===== src/rtl/mem_arbiter_rr_pkg.sv =====
// Shared arbiter types: FSM encoding, requester IDs and round-robin helpers.
// Pure declarations; no timing, no backpressure.
package mem_arbiter_rr_pkg;

    localparam int NUM_REQ      = 3;
    localparam int MAX_HOLD_DEF = 4;
    localparam int CNT_W_DEF    = 3;

    typedef enum logic [1:0] {
        ST_IDLE  = 2'd0,
        ST_GRANT = 2'd1,
        ST_TURN  = 2'd2
    } arb_state_e;

    typedef enum logic [1:0] {
        ID_ROM    = 2'd0,
        ID_RAM_RD = 2'd1,
        ID_RAM_WR = 2'd2
    } req_id_e;

    // Rotation order ROM -> RAM_RD -> RAM_WR -> ROM.
    function automatic req_id_e rr_next(input req_id_e id);
        case (id)
            ID_ROM:    return ID_RAM_RD;
            ID_RAM_RD: return ID_RAM_WR;
            default:   return ID_ROM;
        endcase
    endfunction

    function automatic logic [NUM_REQ-1:0] id_onehot(input req_id_e id);
        case (id)
            ID_ROM:    return 3'b001;
            ID_RAM_RD: return 3'b010;
            ID_RAM_WR: return 3'b100;
            default:   return 3'b000;
        endcase
    endfunction

endpackage


===== src/rtl/mem_arbiter_rr_rr_pick.sv =====
// Combinational round-robin picker: first requester after last_id wins, last_id itself lowest.
// Zero latency; no backpressure, win_vld low when nothing is requesting.
module rr_pick
    import mem_arbiter_rr_pkg::*;
(
    input  logic [NUM_REQ-1:0] req_vec,
    input  req_id_e            last_id,
    output req_id_e            win_id,
    output logic               win_vld
);

    req_id_e cand1;
    req_id_e cand2;

    assign cand1 = rr_next(last_id);
    assign cand2 = rr_next(cand1);

    always_comb begin
        win_id  = cand1;
        win_vld = 1'b1;
        if (|(req_vec & id_onehot(cand1))) begin
            win_id = cand1;
        end else if (|(req_vec & id_onehot(cand2))) begin
            win_id = cand2;
        end else if (|(req_vec & id_onehot(last_id))) begin
            win_id = last_id;
        end else begin
            win_vld = 1'b0;
        end
    end

endmodule


===== src/rtl/mem_arbiter_rr.sv =====
// Three-way round-robin memory bus arbiter with hold limit and one-cycle turnaround; grants are registered (1 cycle after request).
// Losing or waiting requesters see their pause output combinationally in the same cycle.
module mem_arbiter_rr
    import mem_arbiter_rr_pkg::*;
#(
    parameter int MAX_HOLD = MAX_HOLD_DEF,
    parameter int CNT_W    = CNT_W_DEF
) (
    input  logic clk,
    input  logic reset,
    input  logic rom_rd,
    input  logic ram_rd,
    input  logic ram_wr,
    output logic rom_garant,
    output logic ram_garant_rd,
    output logic ram_garant_wr,
    output logic pause_READ,
    output logic pause_DECODE,
    output logic pause_WRITE,
    output logic busy
);

    if (MAX_HOLD < 1 || (2 ** CNT_W) <= MAX_HOLD) begin : g_bad_param
        $error("mem_arbiter_rr: need MAX_HOLD >= 1 and 2**CNT_W > MAX_HOLD");
    end

    localparam logic [CNT_W-1:0] HOLD_SAT  = CNT_W'(MAX_HOLD);
    localparam logic [CNT_W-1:0] HOLD_LAST = CNT_W'(MAX_HOLD - 1);

    arb_state_e          state_q,    state_d;
    logic [NUM_REQ-1:0]  grant_q,    grant_d;
    req_id_e             last_q,     last_d;
    logic [CNT_W-1:0]    hold_cnt_q, hold_cnt_d;

    logic [NUM_REQ-1:0]  req_vec;
    logic [NUM_REQ-1:0]  owner_mask;
    logic                owner_req;
    logic                others_req;
    req_id_e             pick_id;
    logic                pick_vld;

    assign req_vec    = {ram_wr, ram_rd, rom_rd};
    assign owner_mask = id_onehot(last_q);
    assign owner_req  = |(req_vec & owner_mask);
    assign others_req = |(req_vec & ~owner_mask);

    rr_pick u_rr_pick (
        .req_vec (req_vec),
        .last_id (last_q),
        .win_id  (pick_id),
        .win_vld (pick_vld)
    );

    // In GRANT the last-owner pointer is the current owner; hold_cnt counts
    // cycles already held before the current one.
    always_comb begin
        state_d    = state_q;
        grant_d    = '0;
        last_d     = last_q;
        hold_cnt_d = hold_cnt_q;
        case (state_q)
            ST_GRANT: begin
                if (!owner_req) begin
                    state_d = others_req ? ST_TURN : ST_IDLE;
                end else if (others_req && hold_cnt_q >= HOLD_LAST) begin
                    state_d = ST_TURN;
                end else begin
                    grant_d    = grant_q;
                    hold_cnt_d = (hold_cnt_q == HOLD_SAT) ? hold_cnt_q
                                                          : hold_cnt_q + CNT_W'(1);
                end
            end
            default: begin
                // IDLE and TURN both hand the bus to the picker's winner.
                if (pick_vld) begin
                    state_d    = ST_GRANT;
                    grant_d    = id_onehot(pick_id);
                    last_d     = pick_id;
                    hold_cnt_d = '0;
                end else begin
                    state_d = ST_IDLE;
                end
            end
        endcase
    end

    always_ff @(posedge clk or negedge reset) begin
        if (!reset) begin
            state_q    <= ST_IDLE;
            grant_q    <= '0;
            last_q     <= ID_RAM_WR;
            hold_cnt_q <= '0;
        end else begin
            state_q    <= state_d;
            grant_q    <= grant_d;
            last_q     <= last_d;
            hold_cnt_q <= hold_cnt_d;
        end
    end

    assign rom_garant    = grant_q[0];
    assign ram_garant_rd = grant_q[1];
    assign ram_garant_wr = grant_q[2];

    assign pause_READ   = rom_rd & ~rom_garant;
    assign pause_DECODE = ram_rd & ~ram_garant_rd;
    assign pause_WRITE  = ram_wr & ~ram_garant_wr;

    assign busy = (|grant_q) | (state_q == ST_TURN);

endmodule


===== config.mk =====
export PLATFORM = asap7
export DESIGN_NAME = mem_arbiter_rr
export DESIGN_NICKNAME = d
export VERILOG_FILES = /design/src/rtl/mem_arbiter_rr_pkg.sv /design/src/rtl/mem_arbiter_rr_rr_pick.sv /design/src/rtl/mem_arbiter_rr.sv
export SDC_FILE = /design/constraint.sdc
export NUM_CORES = 1
export LEC_CHECK = 0
export BUFFER_PORTS_ARGS = -buffer_cell BUFx2_ASAP7_75t_R
export CAP_MARGIN = 10
export CORE_AREA = 1 1 6.9 6
export CORNER = WC
export DETAILED_ROUTE_END_ITERATION = 7
export DIE_AREA = 0 0 7.9 7
export HOLD_SLACK_MARGIN = 6.0
export PLACE_DENSITY = 0.6
export SLEW_MARGIN = 20
export SYNTH_ARGS = -nofsm -noshare
export SYNTH_HDL_FRONTEND = slang
export SYNTH_SLANG_ARGS = --single-unit

===== constraint.sdc =====
# times in ps, capacitances in fF
create_clock -name clk -period 645 [get_ports clk]
set_input_delay 96.75 -clock clk [delete_from_list [all_inputs] [get_ports clk]]
set_output_delay 96.75 -clock clk [all_outputs]
set_load 3 [all_outputs]

==> reports/results.ini, run 1 <==
[clock_network]
cts_made_buffers=3
ctsHoldBuffers=0
clock_latency_ps=56
cts_post_setup_buffers_inserted=0
clock-root-buffer=BUFx2
clk_pin_slew_ps=27
ctsHtreeMaxLevel=1
cts.sinks=10
clockBufferDepth=2
cts_tree=built
cts_resized=0

[critical_path]
critical_path.cell_chain=INVx1 > AO21x1 > AO22x1 > AND3x1 > AO32x1
critPathBufInv=1
cp.required_ps=673
cp_max_fo=11
criticalPathCategory=flip-flop to flip-flop
slowest_delay_ps=145
crit_family=flip-flops
cp-end-kind=flip-flop
slowest_stage=DFFASRHQNx1
start_kind=flip-flop
arrival_ps=455

[power_and_ir_drop]
power_density_nw_per_um2=7050
internal-power_uw=53.5
clkPwrFrac_pct=8.4
switchingPower_uw=42.3
p_leak_uw=0.120
p_sw_share_pct=44.1
comb_power_share_pct=59.6
vdd_drop_max_v=0.00330
seqPwrFrac_pct=32.0

[floorplan]
fp-row-count=18
die-area_um2=55.3
die_x_um=7.90
io_pins=12
core_um2=28.3
initial_utilization_pct=42.2
die_h_um=7

[detailed_routing]
ant_nets=0
drtPass1Iterations=4
wire_per_inst_um=1.44
vias=871
route.detailed.drc=0
drt-total-wl_um=209
vias_per_cell=6.01
drtIter0Drc=21

[logic_synthesis]
yosysSeqAreaShare_pct=31.7
synth.distinct_cells=27
ys_warn_count=1
netlist_top_cells_area=DFFASRHQNx1 32%, AND2x2 6.6%, NAND2x1 6.6%
syn_inst=94
synth.top_cell.area_share_pct=31.7
synth_commonest_cells=12 x INVx1, 10 x DFFASRHQNx1, 9 x AND2x2, 9 x NAND2x1, 6 x AO21x1
synthMostInstantiatedCell=INVx1
synth-async-reset-ratio_pct=100
synth-main-ff-cell=DFFASRHQNx1
yosys.area.top_type=DFFASRHQNx1
syn_avg_cell_area_um2=0.127
ys_ff_latch=10
synth_area_um2=12.0

[global_route]
grt_first_pass_wirelength_um=352
gr-total-overflow=0
grt_pass1_vias=794
grt_usage_pct=5.03
grt_max_degree=12

[placement]
dpl.hpwl_um=169
place_congestion=0.472
port-buffer-count=11
dp_cells=142

[run_status]
status=complete, no violations

[sta]
tightest_slew_ps=155
timing.final.crit_share_pct=66.3
setup_viol=0
fin_skew_ps=3.56
period_needed_ps=428
max_slew_margin_pct=51.7
grt_setup_unrepaired=no
hold_viol_final=0
finalMaxSlewViolations=0
tns_ps=0
max_freq_ghz=2.34

[layout]
antenna_cells=0
area_growth_pct=13.9
finalNonFillerCells=145
finish.utilization_pct=48.0
fin_nets=116
drive_above_1_share_pct=33.9

[flow_run]
drv_cap=0

[min_path]
min_path_type=primary input to asynchronous set/reset pin

final cells by class:
| class | instances | area, um^2 |
|---|---|---|
| multi-input combinational | 63 | 6.79 |
| sequential | 10 | 3.79 |
| inverter | 12 | 0.525 |
| tap | 36 | 1.05 |
| tie | 10 | 0.437 |
| clock buffer | 3 | 0.219 |
| fill | 158 | 14.7 |
| timing repair buffer | 11 | 0.802 |
final timing paths:
check / start / end / slack (ps) / depth (start not counted)
setup / recovery: last_q[1] / hold_cnt_q[0] / 217 / 5
hold / removal: reset / grant_q[0] / 39 / 1
setup reg to reg: last_q[1] / hold_cnt_q[0] / 217 / 5
hold reg to reg: grant_q[1] / grant_q[1] / 113 / 2
max in group asynchronous: reset / last_q[1] / 560 / 1
min in group clk: ram_rd / grant_q[1] / 93 / 2
routing by layer:
layer / global-route usage, % / wire length [um] / vias up
M2: 12.5 / 95 / 489
M1: - / - / 343
M6: 0 / 0 / 0
M7: 0 / 0 / -
M3: 8.87 / 91 / 29
M5: 2.57 / 10 / 0
M4: 0.933 / 11 / 10
through the flow:
stage	hold WS, ps	area (um^2)	power, uW	setup slack, ps
floorplan	53.9	12.3	81.9	245
global placement	105	13.4	88.1	224
detailed placement	105	13.4	88.3	216
CTS	38.8	13.6	96.3	217
global route	38.5	13.6	100	202
finish	39.1	13.6	96.0	217
power by group through the flow:
stage	Sequential [uW]	Clock, uW	Combinational, uW
floorplan	26.0	0	55.9
global route	31.5	8.49	60.1
CTS	30.8	8.17	57.4
finish	30.7	8.08	57.2
detailed placement	31.1	0	57.2
global placement	30.9	0	57.1
cell families (layout without fill, tap and decap cells):
family	count (synthesis)	after routing	share of synthesized area, %
flip-flops	10	10	31.7
AO/OA/AOI/OAI	31	31	32.1
buffers and inverters	20	26	11.1
other	1	10	0.366
XOR/XNOR	1	1	1.34
AND/OR/NAND/NOR	31	31	23.4
layout by cell type, fill, tap and decap left out, drive strengths merged, types with 2 or more instances in the layout:
cell type	instances
AND2	9
AO21	6
OR3	3
OA211	2
OA21	5
OAI21	4
DFFASRHQN	10
BUF	14
AO22	3
AO32	4
AND3	4
NAND2	9
INV	12
AO31	2
OR2	3
AO221	2
TIEHI	10
worst reg2reg max path, stage by stage (launching register included):
cell	delay (ps)
DFFASRHQNx1	145
INVx1	68
AO21x1	46
AO22x1	43
AND3x1	55
AO32x1	43
registers in the layout (all words and copies together) (netlist names):
register	count
grant_q	3
hold_cnt_q	3
last_q	2
state_q	2
No activity file was read; power rests on OpenSTA's default activity.
==> inputs of run 2 (changes only) <==
Settings changed: PLACE_DENSITY 0.6 to 0.62.
Clock period 645 ps to 375 ps, I/O delays scaled along.
==> reports/results.ini, run 2 (same netlist as run 1, synthesis figures left out) <==
[critical_path]
cp-end-kind=flip-flop  ; unchanged
crit_family=flip-flops  ; unchanged
cp_max_fo=5  ; was 11
arrival_ps=404  ; was 455 ps
criticalPathCategory=flip-flop to flip-flop  ; unchanged
cp.required_ps=403  ; was 673 ps
slowest_stage=DFFASRHQNx1  ; unchanged
critPathBufInv=2  ; was 1
rrSetupSlack_ps=-1  ; was 217 ps
critical_path.cell_chain=BUFx3 > OA21x2 > AO221x1 > BUFx2 > AO31x2 > OAI21x1  ; was INVx1 > AO21x1 > AO22x1 > AND3x1 > AO32x1
start_kind=flip-flop  ; unchanged
slowest_delay_ps=129  ; was 145 ps

[sta]
period_needed_ps=376  ; was 428 ps
max_freq_ghz=2.66  ; was 2.34 GHz
max_slew_margin_pct=70.6  ; was 51.7%
fin_skew_ps=4.88  ; was 3.56 ps
setup_slack_ps=-1.38  ; was 217 ps
timing.final.crit_share_pct=100  ; was 66.3%
hold_viol_final=0  ; unchanged
setup_viol=1  ; was 0
tightest_slew_ps=94.2  ; was 155 ps
grt_setup_unrepaired=yes  ; was no
finalMaxSlewViolations=0  ; unchanged
holdWs_ps=17.4  ; was 39.1 ps

[global_route]
grt_pass1_vias=905  ; was 794
grt_usage_pct=5.46  ; was 5.03%
grt_max_degree=11  ; was 12
grt_first_pass_wirelength_um=380  ; was 352 um
gr-total-overflow=0  ; unchanged

[detailed_routing]
drtPass1Iterations=3  ; was 4
wl_m4_um=16  ; was 11 um
vias=907  ; was 871
dr_wl_m3_um=115  ; was 91 um
ant_nets=0  ; unchanged
vias_per_cell=5.63  ; was 6.01
drt-total-wl_um=229  ; was 209 um
drtIter0Drc=24  ; was 21
route.detailed.drc=0  ; unchanged
wl_m2_um=90  ; was 95 um
wire_per_inst_um=1.42  ; was 1.44 um

[floorplan]
fp-row-count=18  ; unchanged
die_h_um=7  ; unchanged
core_um2=28.3  ; unchanged
die-area_um2=55.3  ; unchanged
die_x_um=7.90  ; unchanged
initial_utilization_pct=42.2  ; unchanged
io_pins=12  ; unchanged

[power_and_ir_drop]
vdd_drop_max_v=0.00591  ; was 0.00330 V
comb_power_share_pct=63.7  ; was 59.6%
internal-power_uw=109  ; was 53.5 uW
power_density_nw_per_um2=12400  ; was 7050 nW/um^2
totalPowerFinal_uw=188  ; was 96.0 uW
clkPwrFrac_pct=11.7  ; was 8.4%
p_sw_share_pct=41.8  ; was 44.1%
seqPwrFrac_pct=24.5  ; was 32.0%
switchingPower_uw=78.4  ; was 42.3 uW
p_leak_uw=0.144  ; was 0.120 uW

[layout]
drive_above_1_share_pct=45.6  ; was 33.9%
finalNonFillerCells=161  ; was 145
area_growth_pct=26.2  ; was 13.9%
layout_common_cells=26 x BUFx2, 11 x INVx1, 10 x DFFASRHQNx1, 10 x TIEHIx1, 9 x AND2x2  ; was 14 x BUFx2, 12 x INVx1, 10 x DFFASRHQNx1, 10 x TIEHIx1
fin_nets=131  ; was 116
top_regs=grant_q (3), hold_cnt_q (3)  ; unchanged
fill_cells=159  ; was 158
layout_commonest_cell=BUFx2  ; unchanged
antenna_cells=0  ; unchanged

[placement]
dp_worst_setup_slack_ps=-3.19  ; was 216 ps
port-buffer-count=11  ; unchanged
dpl.hpwl_um=198  ; was 169 um
dp_cells=156  ; was 142
place_congestion=0.491  ; was 0.472

[run_status]
violations=setup timing
status=complete, but fails checks  ; was complete, no violations

[clock_network]
clockBufferDepth=2  ; unchanged
clk_pin_slew_ps=32  ; was 27 ps
cts_made_buffers=3  ; unchanged
ctsHtreeMaxLevel=1  ; unchanged
cts.sinks=10  ; unchanged
cts_tree=built  ; unchanged
clock-root-buffer=BUFx2  ; unchanged
clock_latency_ps=59  ; was 56 ps

[flow_run]
drv_cap=0  ; unchanged

[min_path]
min_path_type=primary input to asynchronous set/reset pin  ; unchanged

run 2: worst paths after layout:
path / from / to / cells after the start
worst max register to register: last_q[1] / hold_cnt_q[1] / 6
worst min-delay path: reset / grant_q[2] / 2
max in group asynchronous: reset / last_q[1] / 2
worst min register to register: grant_q[1] / grant_q[1] / 2
min in group clk: ram_wr / grant_q[2] / 3
worst max-delay path: last_q[1] / hold_cnt_q[1] / 6
run 2: power by group through the flow:
stage,clock (uW),combinational (uW),sequential (uW)
2_1_floorplan,0,99.3,45.0
3_3_place_gp,0,117,46.3
3_5_place_dp,0,118,46.6
4_1_cts,22.1,119,45.9
5_1_grt,22.9,125,47.1
6_report,22.0,120,46.0
run 2: final cells by class:
class | instances | area [um^2] | area share (%)
Timing Repair Buffer | 26 | 2.00 | 13.2
Multi-Input combinational cell | 63 | 6.88 | 45.6
Tap cell | 36 | 1.05 | 6.96
Sequential cell | 10 | 3.79 | 25.1
Inverter | 12 | 0.539 | 3.57
Tie cell | 10 | 0.437 | 2.90
Clock buffer | 4 | 0.394 | 2.61
run 2: through the flow:
| stage | util (%) | cell area [um^2] | setup TNS, ps |
|---|---|---|---|
| 6_report | 53.2 | 15.1 | -1.38 |
| 5_1_grt | 53.2 | 15.1 | -44.4 |
| 4_1_cts | 53.1 | 15.1 | -0.826 |
| 3_5_place_dp | 51.4 | 14.6 | -12.6 |
| 3_3_place_gp | 51.4 | 14.6 | 0 |
| 2_1_floorplan | - | 12.5 | -6.28 |
run 2: worst reg2reg max path: stages, from the launching register on:
cell and delay, ps:
DFFASRHQNx1 129, BUFx3 55, OA21x2 38, AO221x1 50
BUFx2 34, AO31x2 29, OAI21x1 11
run 2: metal layers:
layer  part of all wire [%]  GRT usage [%]
M2                       39           12.2
M3                       50           11.1
M5                      3.1           2.18
M6                        0              0
M7                        0              0
M4                      7.0           1.24
run 2: timing repair:
action                     4_1_cts  5_1_grt
hold buffers                     1        0
resized for setup                1        2
hold endpoints to repair        10        0
setup buffers                    0        0
setup endpoints to repair        5        7
pin swaps                        0        1
==> inputs of run 3 (changes only) <==
Settings changed: BUFFER_PORTS_ARGS -buffer_cell BUFx2_ASAP7_75t_R to unset, DONT_BUFFER_PORTS set to 1, GPL_TIMING_DRIVEN set to 1, PLACE_DENSITY 0.62 to 0.58.
==> reports/results.ini, run 3 (same netlist as run 1, synthesis figures left out) <==
[run_status]
status=complete, no violations  ; was complete, but fails checks

[sta]
max_slew_margin_pct=70.9  ; was 70.6%
fin_skew_ps=4.52  ; was 4.88 ps
max_freq_ghz=2.67  ; was 2.66 GHz
setup_viol=0  ; was 1
period_needed_ps=375  ; was 376 ps
timing.final.crit_share_pct=99.9  ; was 100%
hold_viol_final=0  ; unchanged
finalMaxSlewViolations=0  ; unchanged
grt_setup_unrepaired=yes  ; unchanged
tightest_slew_ps=93.2  ; was 94.2 ps
holdWs_ps=18.0  ; was 17.4 ps

[global_route]
gr-total-overflow=0  ; unchanged
grt_usage_pct=5.59  ; was 5.46%
grt_pass1_vias=816  ; was 905
grt.m4_usage_pct=3.03  ; was 1.24%
m3_usage_pct=10.1  ; was 11.1%
grt-busiest-layer=M2  ; unchanged
use_m2_pct=12.8  ; was 12.2%
grt_max_degree=11  ; unchanged
grt_first_pass_wirelength_um=371  ; was 380 um

[placement]
port-buffer-count=0  ; was 11
place_congestion=0.484  ; was 0.491
placed_area_um2=13.4  ; was 14.6 um^2
dp_cells=141  ; was 156
dpl.hpwl_um=179  ; was 198 um

[floorplan]
initial_utilization_pct=42.2  ; unchanged
die-area_um2=55.3  ; unchanged
io_pins=12  ; unchanged
die_x_um=7.90  ; unchanged
fp-row-count=18  ; unchanged
die_h_um=7  ; unchanged
core_um2=28.3  ; unchanged

[critical_path]
worstSetupEndpoint=grant_q[1]  ; was hold_cnt_q[1]
cp.required_ps=405  ; was 403 ps
reg2reg_to=grant_q[1]  ; was hold_cnt_q[1]
rr_startpoint=last_q[1]  ; unchanged
cp-end-kind=flip-flop  ; unchanged
start_kind=flip-flop  ; unchanged
arrival_ps=405  ; was 404 ps
reg2reg_depth=5  ; was 6
rrSetupSlack_ps=0.3  ; was -1 ps
criticalPathCategory=flip-flop to flip-flop  ; unchanged
critPathLaunch=last_q[1]  ; unchanged
cp_max_fo=6  ; was 5

[flow_run]
drv_cap=0  ; unchanged

[clock_network]
clk_pin_slew_ps=33  ; was 32 ps
cts_tree=built  ; unchanged
clockBufferDepth=2  ; unchanged
ctsHtreeMaxLevel=1  ; unchanged
clock_latency_ps=59  ; about the same
clock-root-buffer=BUFx2  ; unchanged
cts_post_setup_buffers_inserted=0  ; unchanged
cts.sinks=10  ; unchanged
cts_made_buffers=3  ; unchanged

[detailed_routing]
ant_nets=0  ; unchanged
route.detailed.drc=0  ; unchanged
drtPass1Iterations=2  ; was 3
vias=894  ; was 907
wire_per_inst_um=1.50  ; was 1.42 um
drt-total-wl_um=224  ; was 229 um
drtIter0Drc=27  ; was 24
vias_per_cell=6.00  ; was 5.63

[layout]
finish.utilization_pct=49.8  ; was 53.2%
design_area_um2=14.1  ; was 15.1 um^2
drive_above_1_share_pct=38.9  ; was 45.6%
top_regs=grant_q (3), hold_cnt_q (3)  ; unchanged
layout_common_cells=16 x BUFx2, 11 x INVx1, 10 x DFFASRHQNx1, 10 x TIEHIx1, 9 x AND2x2  ; was 26 x BUFx2, 11 x INVx1, 10 x DFFASRHQNx1, 10 x TIEHIx1, 9 x AND2x2
layout_commonest_cell=BUFx2  ; unchanged
area_growth_pct=18.0  ; was 26.2%
antenna_cells=0  ; unchanged
fin_nets=119  ; was 131
finalNonFillerCells=149  ; was 161

[power_and_ir_drop]
vdd_drop_max_v=0.00544  ; was 0.00591 V
power_density_nw_per_um2=12600  ; was 12400 nW/um^2
p_leak_uw=0.128  ; was 0.144 uW

[min_path]
hold_depth=2
hold_start=ram_rd
min_path_type=primary input to flip-flop  ; was primary input to asynchronous set/reset pin

run 3: cell count changes in the layout (fill, tap and decap cells not counted), sizes merged:
cell  delta
BUF     -12
run 3: cell type report:
class                   count  area [um^2]
flip-flops and latches     10         3.79
inverters                  12        0.539
clock buffers               4        0.394
tie cells                  10        0.437
multi-input cells          63         6.87
fillers                   166         14.2
repair buffers             14         1.04
well taps                  36         1.05
run 3: routing by layer:
| layer | part of all wire (%) | vias up | wire length, um |
|---|---|---|---|
| M1 | - | 350 | - |
| M2 | 39 | 486 | 88 |
| M3 | 45 | 50 | 101 |
| M4 | 12 | 8 | 27 |
| M5 | 2.7 | 0 | 6 |
| M6 | 0 | 0 | 0 |
| M7 | 0 | - | 0 |
run 3: through the flow:
stage | power [uW] | setup TNS [ps] | worst slack (ps)
6_report | 177 | 0 | 0.307
5_1_grt | 186 | -34.3 | -9.35
4_1_cts | 178 | 0 | 5.28
3_5_place_dp | 154 | 0 | 2.17
3_3_place_gp | 154 | 0 | 3.69
2_1_floorplan | 144 | -6.28 | -2.24
run 3: how the worst min path moves through the flow:
| stage | end |
|---|---|
| CTS | last_q[0] |
| detailed placement | last_q[1] |
| floorplan | last_q[1] |
| finish | last_q[0] |
| global route | last_q[0] |
| global placement | last_q[1] |
run 3: report_power, final:
group	leakage (uW)	switching, uW	internal [uW]	total (uW)
Sequential	0.0213	9.94	36.6	46.5
Combinational	0.100	55.9	52.5	109
Clock	0.00613	8.96	13.3	22.3
Total	0.128	74.8	102	177
run 3: critical path, cell delays in order (launching register included):
cell	delay, ps
DFFASRHQNx1	123
BUFx3	53
OA21x2	35
AO221x1	43
AND3x2	51
AO32x1	40
run 3: what timing repair did:
action,CTS,global route
hold buffers,4,0
gates resized for setup,1,1
endpoints found under the hold margin,12,0
endpoints found under the setup margin,4,6
